`config.mk`:
```
export PLATFORM = asap7
export DESIGN_NAME = multiply_shift_add_flat
export DESIGN_NICKNAME = d
export VERILOG_FILES = /design/src/rtl/multiply_shift_add_if.sv /design/src/rtl/multiply_shift_add.sv /design/src/flat_wrapper.sv
export SDC_FILE = /design/constraint.sdc
export NUM_CORES = 1
export LEC_CHECK = 0
export BUFFER_PORTS_ARGS = -buffer_cell BUFx2_ASAP7_75t_R
export CAP_MARGIN = 10
export CORE_MARGIN = 0.75
export CORE_UTILIZATION = 55
export CORNER = TC
export CTS_CLUSTER_SIZE = 14
export DETAILED_ROUTE_END_ITERATION = 7
export PLACE_DENSITY = 0.76
export SETUP_SLACK_MARGIN = 5.0
export SLEW_MARGIN = 20
export SYNTH_ARGS = -nofsm -noshare
export SYNTH_HDL_FRONTEND = slang
export SYNTH_SLANG_ARGS = --single-unit
```
`constraint.sdc`:
```
# times in ps, capacitances in fF
create_clock -name clk -period 480 [get_ports clk]
set_clock_uncertainty 20 [all_clocks]
set_input_delay 48 -clock clk [delete_from_list [all_inputs] [get_ports clk]]
set_output_delay 48 -clock clk [all_outputs]
set_load 2 [all_outputs]
```
`src/rtl/multiply_shift_add_if.sv`:
```
// Operand/result bundle between the complement stage, the multiplier and the
// result/display stage.
interface multiply_shift_add_if;
  logic [3:0] first_nr;
  logic [3:0] second_nr;
  logic       complement1_finish;
  logic [7:0] product;
  logic       mult_finish;
  logic       busy;

  modport master (
    output first_nr,
    output second_nr,
    output complement1_finish,
    input  product,
    input  mult_finish,
    input  busy
  );

  modport slave (
    input  first_nr,
    input  second_nr,
    input  complement1_finish,
    output product,
    output mult_finish,
    output busy
  );
endinterface

```
`src/rtl/multiply_shift_add.sv`:
```
// Sequential signed 4x4 shift-and-add multiplier. Starts on the rising edge of
// complement1_finish, produces an 8-bit signed product four cycles later.
module multiply_shift_add (
  input  logic                       clk,
  input  logic                       rst,
  multiply_shift_add_if.slave        bus
);

  typedef enum logic [1:0] {
    IDLE = 2'd0,
    CALC = 2'd1,
    DONE = 2'd2
  } state_t;

  state_t     state;
  state_t     state_nxt;
  logic       fin_d;
  logic [7:0] m;
  logic [7:0] m_nxt;
  logic [3:0] b;
  logic [3:0] b_nxt;
  logic [7:0] acc;
  logic [7:0] acc_nxt;
  logic [1:0] step;
  logic [1:0] step_nxt;
  logic [7:0] product;
  logic [7:0] product_nxt;
  logic       mult_finish;
  logic       mult_finish_nxt;
  logic       busy;
  logic       busy_nxt;
  logic       start;
  logic [7:0] acc_step;

  // One partial-product step; the multiplier sign bit (step 3) carries weight -8.
  function automatic logic [7:0] partial_sum(
    input logic [7:0] acc_in,
    input logic [7:0] mcand,
    input logic [3:0] mplier,
    input logic [1:0] idx
  );
    logic [7:0] addend;
    addend = mcand << idx;
    if (!mplier[idx]) begin
      partial_sum = acc_in;
    end else if (idx == 2'd3) begin
      partial_sum = acc_in - addend;
    end else begin
      partial_sum = acc_in + addend;
    end
  endfunction

  assign start    = bus.complement1_finish & ~fin_d;
  assign acc_step = partial_sum(acc, m, b, step);

  // Next-state and datapath update; only IDLE/DONE accept a start edge.
  always_comb begin
    state_nxt       = state;
    m_nxt           = m;
    b_nxt           = b;
    acc_nxt         = acc;
    step_nxt        = step;
    product_nxt     = product;
    mult_finish_nxt = mult_finish;
    busy_nxt        = busy;
    case (state)
      IDLE, DONE: begin
        if (start) begin
          state_nxt       = CALC;
          m_nxt           = {{4{bus.first_nr[3]}}, bus.first_nr};
          b_nxt           = bus.second_nr;
          acc_nxt         = 8'h00;
          step_nxt        = 2'd0;
          mult_finish_nxt = 1'b0;
          busy_nxt        = 1'b1;
        end else begin
          state_nxt = state;
        end
      end
      CALC: begin
        acc_nxt = acc_step;
        if (step == 2'd3) begin
          state_nxt       = DONE;
          product_nxt     = acc_step;
          mult_finish_nxt = 1'b1;
          busy_nxt        = 1'b0;
        end else begin
          step_nxt = step + 2'd1;
        end
      end
      default: begin
        state_nxt       = IDLE;
        mult_finish_nxt = 1'b0;
        busy_nxt        = 1'b0;
      end
    endcase
  end

  // State, operand and result registers; reset discards any partial result.
  always_ff @(posedge clk or negedge rst) begin
    if (!rst) begin
      state       <= IDLE;
      fin_d       <= 1'b0;
      m           <= 8'h00;
      b           <= 4'h0;
      acc         <= 8'h00;
      step        <= 2'd0;
      product     <= 8'h00;
      mult_finish <= 1'b0;
      busy        <= 1'b0;
    end else begin
      state       <= state_nxt;
      fin_d       <= bus.complement1_finish;
      m           <= m_nxt;
      b           <= b_nxt;
      acc         <= acc_nxt;
      step        <= step_nxt;
      product     <= product_nxt;
      mult_finish <= mult_finish_nxt;
      busy        <= busy_nxt;
    end
  end

  assign bus.product     = product;
  assign bus.mult_finish = mult_finish;
  assign bus.busy        = busy;

endmodule

```
`src/flat_wrapper.sv`:
```
// flat-port wrapper written by rule: the top's interface ports become plain ports
module multiply_shift_add_flat 
  (clk, rst, bus_first_nr, bus_second_nr, bus_complement1_finish, bus_product, bus_mult_finish, bus_busy);
  multiply_shift_add_if bus_i ();
  input  logic clk;
  input  logic rst;
  input wire logic [$bits(bus_i.first_nr)-1:0] bus_first_nr;
  input wire logic [$bits(bus_i.second_nr)-1:0] bus_second_nr;
  input wire logic [$bits(bus_i.complement1_finish)-1:0] bus_complement1_finish;
  output wire logic [$bits(bus_i.product)-1:0] bus_product;
  output wire logic [$bits(bus_i.mult_finish)-1:0] bus_mult_finish;
  output wire logic [$bits(bus_i.busy)-1:0] bus_busy;
  assign bus_i.first_nr = bus_first_nr;
  assign bus_i.second_nr = bus_second_nr;
  assign bus_i.complement1_finish = bus_complement1_finish;
  assign bus_product = bus_i.product;
  assign bus_mult_finish = bus_i.mult_finish;
  assign bus_busy = bus_i.busy;
  multiply_shift_add u_core (.clk(clk), .rst(rst), .bus(bus_i));
endmodule
```
==> metrics, run 1 <==
yosys warns 1; die height 9.070 um; maximum fanout along the worst path 7; RSZ-0062 raised after global routing no; area grow syn2layout 18.59%; global-route wire length before repair 943 um; HP Class input port to async pin; H-tree depth 2; Max Fclk 2.192 GHz; Post-DRT Antenna Nets 0; fillcell total 327; IO Port Bufs 20; Via density 6.534; Yosys top cell area share 34.88%; post-synthesis register bit count 29; worst-margin pin slew 208.1 ps; Crit path required time 496 ps; Die ar. 82.26 sq um; total gr overflow 0; setup TNS 0 ps; Synth area leaders DFFASRHQNx1 35%, AO21x1 6.9%, OR3x1 5.3%; Routed Wire Length 573 um; layout cell share with drive strength beyond 1 33.76%; Post-DP HPWL 389 um; Die X 9.070 um; M4 wire len 32 um; Register Area 10.99 sq um; final period demand of the worst path 456.3 ps; DP Worst Slack 21.04 ps; GP Congestion 0.5306; Antenna Cells 0; # setup viols final 0; vias in the first global route 2157; Clock Pin Slew Worst Setup and Hold Paths 32 ps; register area share after synthesis 34.88%; Fin. Hold Viols 0; largest net degree at the start of global routing 30; post-route cell area 37.38 sq um; Slew headroom 34.96%; Post-Place Cell Area 34.79 sq um; Hold WS 7.035 ps; final setup margin 23.72 ps; M3 WL post-DR 304 um; Max clock buf depth 2; drt wl/cell 1.570 um; Post-Syn Area 31.52 sq um; DRC marker count from the first detailed-route iteration 62; post-synth top area cell DFFASRHQNx1; number of buffers created by CTS 5; status finished, final reports clean; fin crit share 95.06%; CP Capture Type flop; cells after synthesis 242; row cnt 27; drc violations 0; syn avg cell area 0.1303 sq um; predominant post-synthesis flop cell DFFASRHQNx1; Max Slew Vio Count 0; WS Path Type flop to flop; TritonRoute pass-1 iters 3; core area 55.11 sq um; critical path arrival 473 ps; All-Layer GR Usage 9.221%; asr flop ratio synth 100.0%; # IOs 21; nets@finish 324; Skew-Pair Late Insertion Delay 51 ps; CTS tree done; CTS sink count 29; count of cell types in the netlist 38; CP startpoint kind flop; via count 2385; Multi-input gate area 17.15 sq um; Root Driver BUFx2; Initial Util 57.20%; max capacitance violation total 0; routed length on M2 222 um
[routing by layer]
layer / part of all wire, % / GRT usage, %
M2: 39 / 20.62
M3: 53 / 19.46
M4: 5.6 / 2.538
M5: 2.4 / 2.061
M6: 0 / 0
M7: 0 / 0
[synth_stat cells, types with 4 or more instances]
master / n
NAND2x1: 11
NOR2x1: 11
OA211x2: 10
DFFASRHQNx1: 29
OR2x2: 4
AND2x2: 9
OAI21x1: 8
AO21x1: 25
OA21x2: 7
AOI211x1: 4
AND4x1: 5
BUFx6f: 7
AND3x1: 15
INVx1: 33
BUFx2: 6
OR3x1: 19
[path summary, 6_finish.rpt]
kind | start | endpoint | slack, ps | cells past startpoint
max | u_core.step[0] | u_core.acc[6] | 24 | 13
min | rst | u_core.m[0] | 7 | 2
max reg2reg | u_core.step[0] | u_core.acc[6] | 24 | 13
min reg2reg | u_core.bus.product[3] | u_core.bus.product[3] | 37 | 1
max in group asynchronous | rst | u_core.acc[3] | 401 | 2
min in group clk | bus_first_nr[2] | u_core.m[2] | 8 | 3
[flip-flops by register name, indices dropped and copies added, names as in the netlist]
register and count:
u_core.fin_d 1, u_core.bus.busy 1, u_core.acc 8, u_core.bus.mult_finish 1
u_core.b 4, u_core.step 2, u_core.m 4, u_core.bus.product 8
[kinds of logic after synthesis]
| logic type | after synthesis | synth area share [%] |
|---|---|---|
| compound gates | 68 | 24.79 |
| xor+xnor | 4 | 2.035 |
| fa+ha+maj | 4 | 2.359 |
| buf+inv | 51 | 10.59 |
| flops | 29 | 34.88 |
| other cells | 1 | 0.1388 |
| simple gates | 85 | 25.21 |
[critical path, cell delays in order (launching register included)]
cell and delay [ps]:
DFFASRHQNx1 71, INVx2 15, BUFx3 26, OA211x2 33
AO21x1 25, AOI21x1 20, FAx1 35, FAx1 41
INVx1 17, AO32x1 30, OA21x2 25, XNOR2x2 34
AND4x1 32, OR3x1 17
[area by class of cell]
| type | count | share of cell area (%) |
|---|---|---|
| clock buffer | 7 | 2.067 |
| tap | 54 | 4.212 |
| tie | 29 | 3.393 |
| timing repair buffer | 49 | 10.53 |
| clock inverter | 1 | 0.2340 |
| inverter | 35 | 4.290 |
| multi-input combinational | 161 | 45.87 |
| sequential | 29 | 29.41 |
[repair_timing]
action / 4_1_cts / 5_1_grt
setup buffers: 0 / 9
hold endpoints to repair: 38 / 0
setup endpoints to repair: 0 / 2
hold buffers: 11 / 0
gates resized for setup: 0 / 2
[layout by cell type, fill, tap and decap left out, types with 2 or more instances in the layout]
cell | synthesis | routed
BUFx2 | 6 | 37
INVx1 | 33 | 32
DFFASRHQNx1 | 29 | 29
TIEHIx1 | 1 | 29
AO21x1 | 25 | 25
OR3x1 | 19 | 19
AND3x1 | 15 | 15
BUFx3 | 2 | 15
NAND2x1 | 11 | 11
NOR2x1 | 11 | 11
OA211x2 | 10 | 10
AND2x2 | 9 | 9
OAI21x1 | 8 | 8
OA21x2 | 7 | 7
AND4x1 | 5 | 5
AOI211x1 | 4 | 4
OR2x2 | 4 | 4
OR4x1 | 3 | 3
AOI21x1 | 3 | 3
XNOR2x2 | 3 | 3
AND4x2 | 3 | 3
OAI22x1 | 3 | 3
FAx1 | 3 | 3
INVx4 | 1 | 2
INVx2 | 1 | 2
OR4x2 | 2 | 2
AOI221x1 | 2 | 2
AO32x1 | 2 | 2
AO221x2 | 2 | 2
BUFx10 | 0 | 2
BUFx6f | 7 | 2
[per-stage QoR]
step	utilization [%]	std cells
after floorplan	-	270
after global placement	63.12	336
after detailed placement	63.12	336
after CTS	66.14	355
after global routing	67.83	365
final	67.83	365
Power of run 1 is not shown: default switching activity piles up to over one toggle a cycle in this logic, so the estimate is an artifact.
==> run 2: changes to the inputs <==
--- a/config.mk
+++ b/config.mk
@@ -5,6 +5,7 @@
 export SDC_FILE = /design/constraint.sdc
 export NUM_CORES = 1
 export LEC_CHECK = 0
+export ABC_AREA = 1
 export BUFFER_PORTS_ARGS = -buffer_cell BUFx2_ASAP7_75t_R
 export CAP_MARGIN = 10
 export CORE_MARGIN = 0.75
==> run 2 against run 1 <==
  * Via count down 11%
  * Maximum frequency grew 2.0%
  * Register-to-register slack better by 9 ps
  * Critical path type unchanged
  * Final area decreased by 2.9%
  * Highest routed layer unchanged
  * Area after synthesis is 1.5% lower
  * Clock-buffer cell count stayed put
==> metrics, run 2 <==
Post-Syn Area 31.04 sq um (-1.5%); Root Driver BUFx2; grt M3 use 18.25% (-1.2 points); cells after synthesis 233 (-3.7%); Routed Wire Length 484 um (-16%); Regs by FF count u_core.acc: 8 flops, u_core.bus.product: 8 flops; Skew-Pair Late Insertion Delay 50 ps (about the same); CP startpoint kind flop; Synth area leaders DFFASRHQNx1 35%, NOR2x1 10%, AOI21x1 7.5%; RSZ-0062 raised after global routing no; area grow syn2layout 16.96%; CTS tree done; vias in the first global route 2018 (-6.4%); Fin. Hold Viols 0 (unchanged); TritonRoute pass-1 iters 2 (-1); All-Layer GR Usage 8.442% (-0.78 points); global-route wire length before repair 860 um (-8.8%); Post-Place Cell Area 34.64 sq um (-0.42%); M2 usage 17.95% (-2.7 points); Max Slew Vio Count 0 (unchanged); Antenna Cells 0 (unchanged); drc violations 0 (unchanged); count of cell types in the netlist 33 (-13%); maximum fanout along the worst path 6 (-1); top-count cell post-synth NOR2x1; Die ar. 81.22 sq um (-1.3%); row cnt 27 (unchanged); placed cells 331 (-1.5%); drt wl/cell 1.375 um (-12%); post-synthesis register bit count 29 (unchanged); Final Instance Count excl. Fillers 352 (-3.6%); core area 54.72 sq um (-0.71%); CTS sink count 29 (unchanged); Yosys top cell area share 35.42% (+0.54 points); HP Class input port to flop; Layout Utilization 66.35% (-1.5 points); die height 9.012 um (-0.64%); GRT M4 Usage 2.139% (-0.40 points); Post-DRT Antenna Nets 0 (unchanged); critical path arrival 474 ps (about the same); # setup viols final 0 (unchanged); largest net degree at the start of global routing 30 (unchanged); CP Capture Type flop; Via density 6.011 (-8.0%); # resized after CTS 0 (unchanged); worst-margin pin slew 172.3 ps (-35.82 ps); Slew headroom 46.16% (+11 points); most frequent cells in the layout 37 x BUFx2, 36 x NOR2x1, 33 x INVx1, 29 x DFFASRHQNx1, 29 x TIEHIx1; WS Path Type flop to flop; Max Fclk 2.235 GHz (+2.0%); layout cell share with drive strength beyond 1 25.84% (-7.9 points); GR peak layer M3; Clock Pin Slew Worst Setup and Hold Paths 29 ps (-3 ps); critical path cell sequence INVx2 > OAI21x1 > NAND2x1 > AO21x1 > FAx1 > INVx1 > FAx1 > BUFx3 > INVx1 > MAJx2 > AOI21x1 > XOR2x1 > AO21x2 > NOR2x1 > AO21x2; Max clock buf depth 2 (unchanged); status finished, final reports clean; critical path's slowest cell DFFASRHQNx1; Synth top cells by count 36 x NOR2x1, 33 x INVx1, 29 x DFFASRHQNx1; post-synth top area cell DFFASRHQNx1; via count 2116 (-11%); yosys warns 1 (unchanged); H-tree depth 2 (unchanged); fin crit share 93.21% (-1.9 points); # IOs 21 (unchanged); syn avg cell area 0.1332 sq um (+2.3%); Crit path required time 507 ps (+10 ps); most common cell after layout, fill and taps aside BUFx2; max incr delay on CP 84 ps (+13 ps); IO Port Bufs 20 (unchanged); Initial Util 56.73% (-0.47 points); final period demand of the worst path 447.4 ps (-8.890 ps); max capacitance violation total 0 (unchanged); number of buffers created by CTS 5 (unchanged); register area share after synthesis 35.42% (+0.54 points); Post-DP HPWL 379.1 um (-2.5%); GP Congestion 0.5507 (+3.8%); Die X 9.012 um (-0.64%); DRC marker count from the first detailed-route iteration 23 (-63%); total gr overflow 0 (unchanged); post-route cell area 36.30 sq um (-2.9%); asr flop ratio synth 100.0% (unchanged); setup TNS 0 ps (unchanged); predominant post-synthesis flop cell DFFASRHQNx1; nets@finish 311 (-4.0%)
-- run 2: cell count changes after synthesis, sizes merged, moves of 6 or more --
| cell | previous run | this run |
|---|---|---|
| AND3 | 16 | 1 |
| AND4 | 8 | 0 |
| OA211 | 10 | 0 |
| NOR2 | 11 | 37 |
| NAND2 | 11 | 22 |
| AND2 | 10 | 4 |
| OR3 | 19 | 1 |
| BUF | 16 | 8 |
| AOI21 | 3 | 20 |
| NAND3 | 0 | 9 |
-- run 2: path summary, 6_finish.rpt --
path | depth (start not counted) | startpoint | slack, ps | endpoint
worst min-delay path | 3 | bus_first_nr[0] | 10 | u_core.m[0]
worst min register to register | 3 | u_core.bus.product[6] | 49 | u_core.bus.product[6]
min in group asynchronous | 2 | rst | 10 | u_core.m[1]
worst max register to register | 15 | u_core.step[0] | 33 | u_core.acc[5]
worst max-delay path | 15 | u_core.step[0] | 33 | u_core.acc[5]
max in group asynchronous | 2 | rst | 400 | u_core.bus.product[2]
-- run 2: metal layers --
metal | vias to the layer above | wire length, um | share of wire [%]
M1 | 835 | - | -
M2 | 1171 | 173 | 36
M3 | 90 | 261 | 54
M4 | 20 | 35 | 7.2
M5 | 0 | 14 | 2.9
M6 | 0 | 0 | 0
M7 | - | 0 | 0
-- run 2: critical path, delay by kind of cell, from the launching register on --
kind	cells	cell delay (ps)
AO/OA/AOI/OAI	5	120
adder cells (fa/ha/maj)	3	78
XOR/XNOR	1	25
flip-flops	1	84
AND/OR/NAND/NOR	2	27
buffers and inverters	4	88
-- run 2: cells by family (layout without fill, tap and decap cells) --
kind of cell               count (synthesis)  in the layout  share of synthesized area, %
AOI/OAI and AO/OA                         70             70                         23.86
xor gates and xnor gates                   7              7                         3.711
adders and majority gates                  4              4                         2.395
buffers and inverters                     46             83                         8.877
DFF                                       29             29                         35.42
other                                      1             29                        0.1409
and+or+nand+nor                           76             76                         25.60
-- run 2: final cells by class --
class                      instances  area [sq um]
inverter                          38         1.750
tap                               54         1.575
fill                             314         18.41
timing repair buffer              37         2.785
sequential                        29         10.99
clock inverter                     1       0.07290
tie                               29         1.268
clock buffer                       7        0.6124
multi-input combinational        157         17.25
-- run 2: stage by stage --
stage                     hold slack, ps  setup WS [ps]
after floorplan                    6.837          34.08
after global routing               6.185          15.77
after CTS                          8.597          15.30
after global placement             37.06          26.70
final                              10.06          32.61
after detailed placement           37.09          19.42
-- run 2: repair_timing --
item,in CTS,in global routing
setup buffers,0,2
endpoints found under the setup margin,0,5
endpoints found under the hold margin,38,0
hold buffers,11,0
Power of run 2 is left out for the same reason.
==> run 3: changes to the inputs <==
--- a/config.mk
+++ b/config.mk
@@ -9,11 +9,10 @@
 export BUFFER_PORTS_ARGS = -buffer_cell BUFx2_ASAP7_75t_R
 export CAP_MARGIN = 10
 export CORE_MARGIN = 0.75
-export CORE_UTILIZATION = 55
+export CORE_UTILIZATION = 40
 export CORNER = TC
 export CTS_CLUSTER_SIZE = 14
 export DETAILED_ROUTE_END_ITERATION = 7
-export PLACE_DENSITY = 0.76
 export SETUP_SLACK_MARGIN = 5.0
 export SLEW_MARGIN = 20
 export SYNTH_ARGS = -nofsm -noshare
==> run 3 against run 2 <==
  * Highest routed layer unchanged
  * Non-clock buffer count unchanged
  * Critical path depth stayed put
  * Register-to-register slack worse by 2 ps
  * Maximum frequency is 0.54% lower
  * Largest cell class unchanged
  * Flip-flop and latch count is the same
==> metrics, run 3 (synthesized netlist as in run 2, its figures left out) <==
CTS tree done; drc violations 0 (unchanged); drt wl/cell 1.356 um (-1.4%); Max clock buf depth 2 (unchanged); # resized after CTS 0 (unchanged); CP Capture Type flop; CP delay by family, top compound AO/OA/AOI/OAI gates; Regs by FF count u_core.acc: 8 flops, u_core.bus.product: 8 flops; All-Layer GR Usage 6.201% (-2.2 points); HP Class input port to async pin; Die ar. 106.3 sq um (+31%); critical path arrival 464 ps (-10 ps); fillcell total 439 (+40%); CP startpoint kind flop; Max Slew Vio Count 0 (unchanged); Initial Util 40.82% (-16 points); TritonRoute pass-1 iters 2 (unchanged); final period demand of the worst path 449.8 ps (+2.412 ps); Die X 10.31 um (+14%); Skew-Pair Late Insertion Delay 51 ps (about the same); worst reg-to-reg setup slack 30 ps (-2 ps); nets@finish 311 (unchanged); fin crit share 93.71% (+0.50 points); Post-DP HPWL 396 um (+4.5%); Routed Wire Length 491 um (+1.4%); Max Fclk 2.223 GHz (-0.54%); vias in the first global route 2028 (+0.50%); most common cell after layout, fill and taps aside BUFx2; layout cell share with drive strength beyond 1 25.84% (unchanged); die height 10.31 um (+14%); Fin. Hold Viols 0 (unchanged); status finished, final reports clean; Crit path required time 494 ps (-12 ps); Slew headroom 58.41% (+12 points); max incr delay on CP 63 ps (-22 ps); global-route wire length before repair 866 um (+0.70%); worst path bufs/invs 4 (unchanged); GP Congestion 0.5233 (-5.0%); largest net degree at the start of global routing 30 (unchanged); setup TNS 0 ps (unchanged); via count 2065 (-2.4%); r2r worst-path depth 15 (unchanged); Worst R2R End u_core.bus.product[5]; RSZ-0062 raised after global routing no; H-tree depth 2 (unchanged); worst r2r src u_core.step[0]; IO Port Bufs 20 (unchanged); critical path's slowest cell DFFASRHQNx1; number of buffers created by CTS 5 (unchanged); Via density 5.704 (-5.1%); area grow syn2layout 18.08%; WS Path Type flop to flop; worst-margin pin slew 133.1 ps (-39.20 ps); Post-DRT Antenna Nets 0 (unchanged); row cnt 32 (+19%); DRC marker count from the first detailed-route iteration 53 (+130%); critical path cell sequence BUFx6f > INVx2 > OAI21x1 > NAND2x1 > AO21x1 > FAx1 > INVx1 > FAx1 > INVx1 > MAJx2 > AOI21x1 > XOR2x1 > AO21x2 > NAND2x1 > OA21x2; # setup viols final 0 (unchanged); Antenna Cells 0 (unchanged); max capacitance violation total 0 (unchanged); maximum fanout along the worst path 7 (+1); Root Driver BUFx2; most frequent cells in the layout 37 x BUFx2, 36 x NOR2x1, 33 x INVx1, 29 x DFFASRHQNx1, 29 x TIEHIx1; total gr overflow 0 (unchanged); CTS sink count 29 (unchanged); Clock Pin Slew Worst Setup and Hold Paths 30 ps (about the same); # IOs 21 (unchanged); core area 76.05 sq um (+39%)
run 3: metal layers:
layer	up-vias	part of all wire (%)	track usage, %	wire length (um)
M7	-	0	0	0
M1	834	-	-	-
M2	1153	41	13.51	201
M4	20	4.1	1.685	20
M3	58	53	13.18	260
M6	0	0	0	0
M5	0	1.8	1.602	9
run 3: timing repair:
item / 4_1_cts / 5_1_grt
setup endpoints to repair: 0 / 8
hold buffers: 11 / 0
setup buffers: 0 / 1
hold endpoints to repair: 38 / 0
run 3: worst register-to-register path, delay by kind of cell (launching register included):
kind	cells	stage delay, ps
xor+xnor	1	13
flops	1	63
compound gates	5	118
simple gates	2	28
buf+inv	4	80
fa+ha+maj	3	112
run 3: stage by stage:
step / worst slack [ps] / instance area [sq um] / hold WS (ps) / utilization, % / cells
2_1_floorplan: 34.08 / 32.27 / 6.837 / - / 261
3_3_place_gp: 17.17 / 35.02 / 37.08 / 46.05 / 342
3_5_place_dp: 11.33 / 35.02 / 37.25 / 46.05 / 342
4_1_cts: 7.780 / 36.51 / 7.825 / 48.01 / 361
5_1_grt: 8.530 / 36.65 / 5.211 / 48.20 / 362
6_report: 30.20 / 36.65 / 7.667 / 48.20 / 362
run 3: worst max-delay path by stage:
stage / slack [ps] / cells after the start / end / start
final: 30 / 15 / u_core.bus.product[5] / u_core.step[0]
after floorplan: 34 / 14 / u_core.acc[5] / u_core.step[0]
after CTS: 8 / 14 / u_core.bus.product[5] / u_core.step[0]
after global routing: 9 / 14 / u_core.acc[6] / u_core.step[0]
after detailed placement: 11 / 13 / u_core.acc[6] / u_core.step[0]
after global placement: 17 / 14 / u_core.acc[5] / u_core.step[0]
run 3: layout make-up:
| class | instances | area (sq um) | area share, % |
|---|---|---|---|
| multi-input cells | 157 | 17.25 | 47.06 |
| flip-flops and latches | 29 | 10.99 | 29.99 |
| repair buffers | 37 | 2.843 | 7.757 |
| well taps | 64 | 1.866 | 5.091 |
| inverters | 38 | 1.750 | 4.773 |
| tie cells | 29 | 1.268 | 3.461 |
| clock buffers | 7 | 0.6124 | 1.671 |
| clock inverters | 1 | 0.07290 | 0.1989 |
Power of run 3 is left out for the same reason.
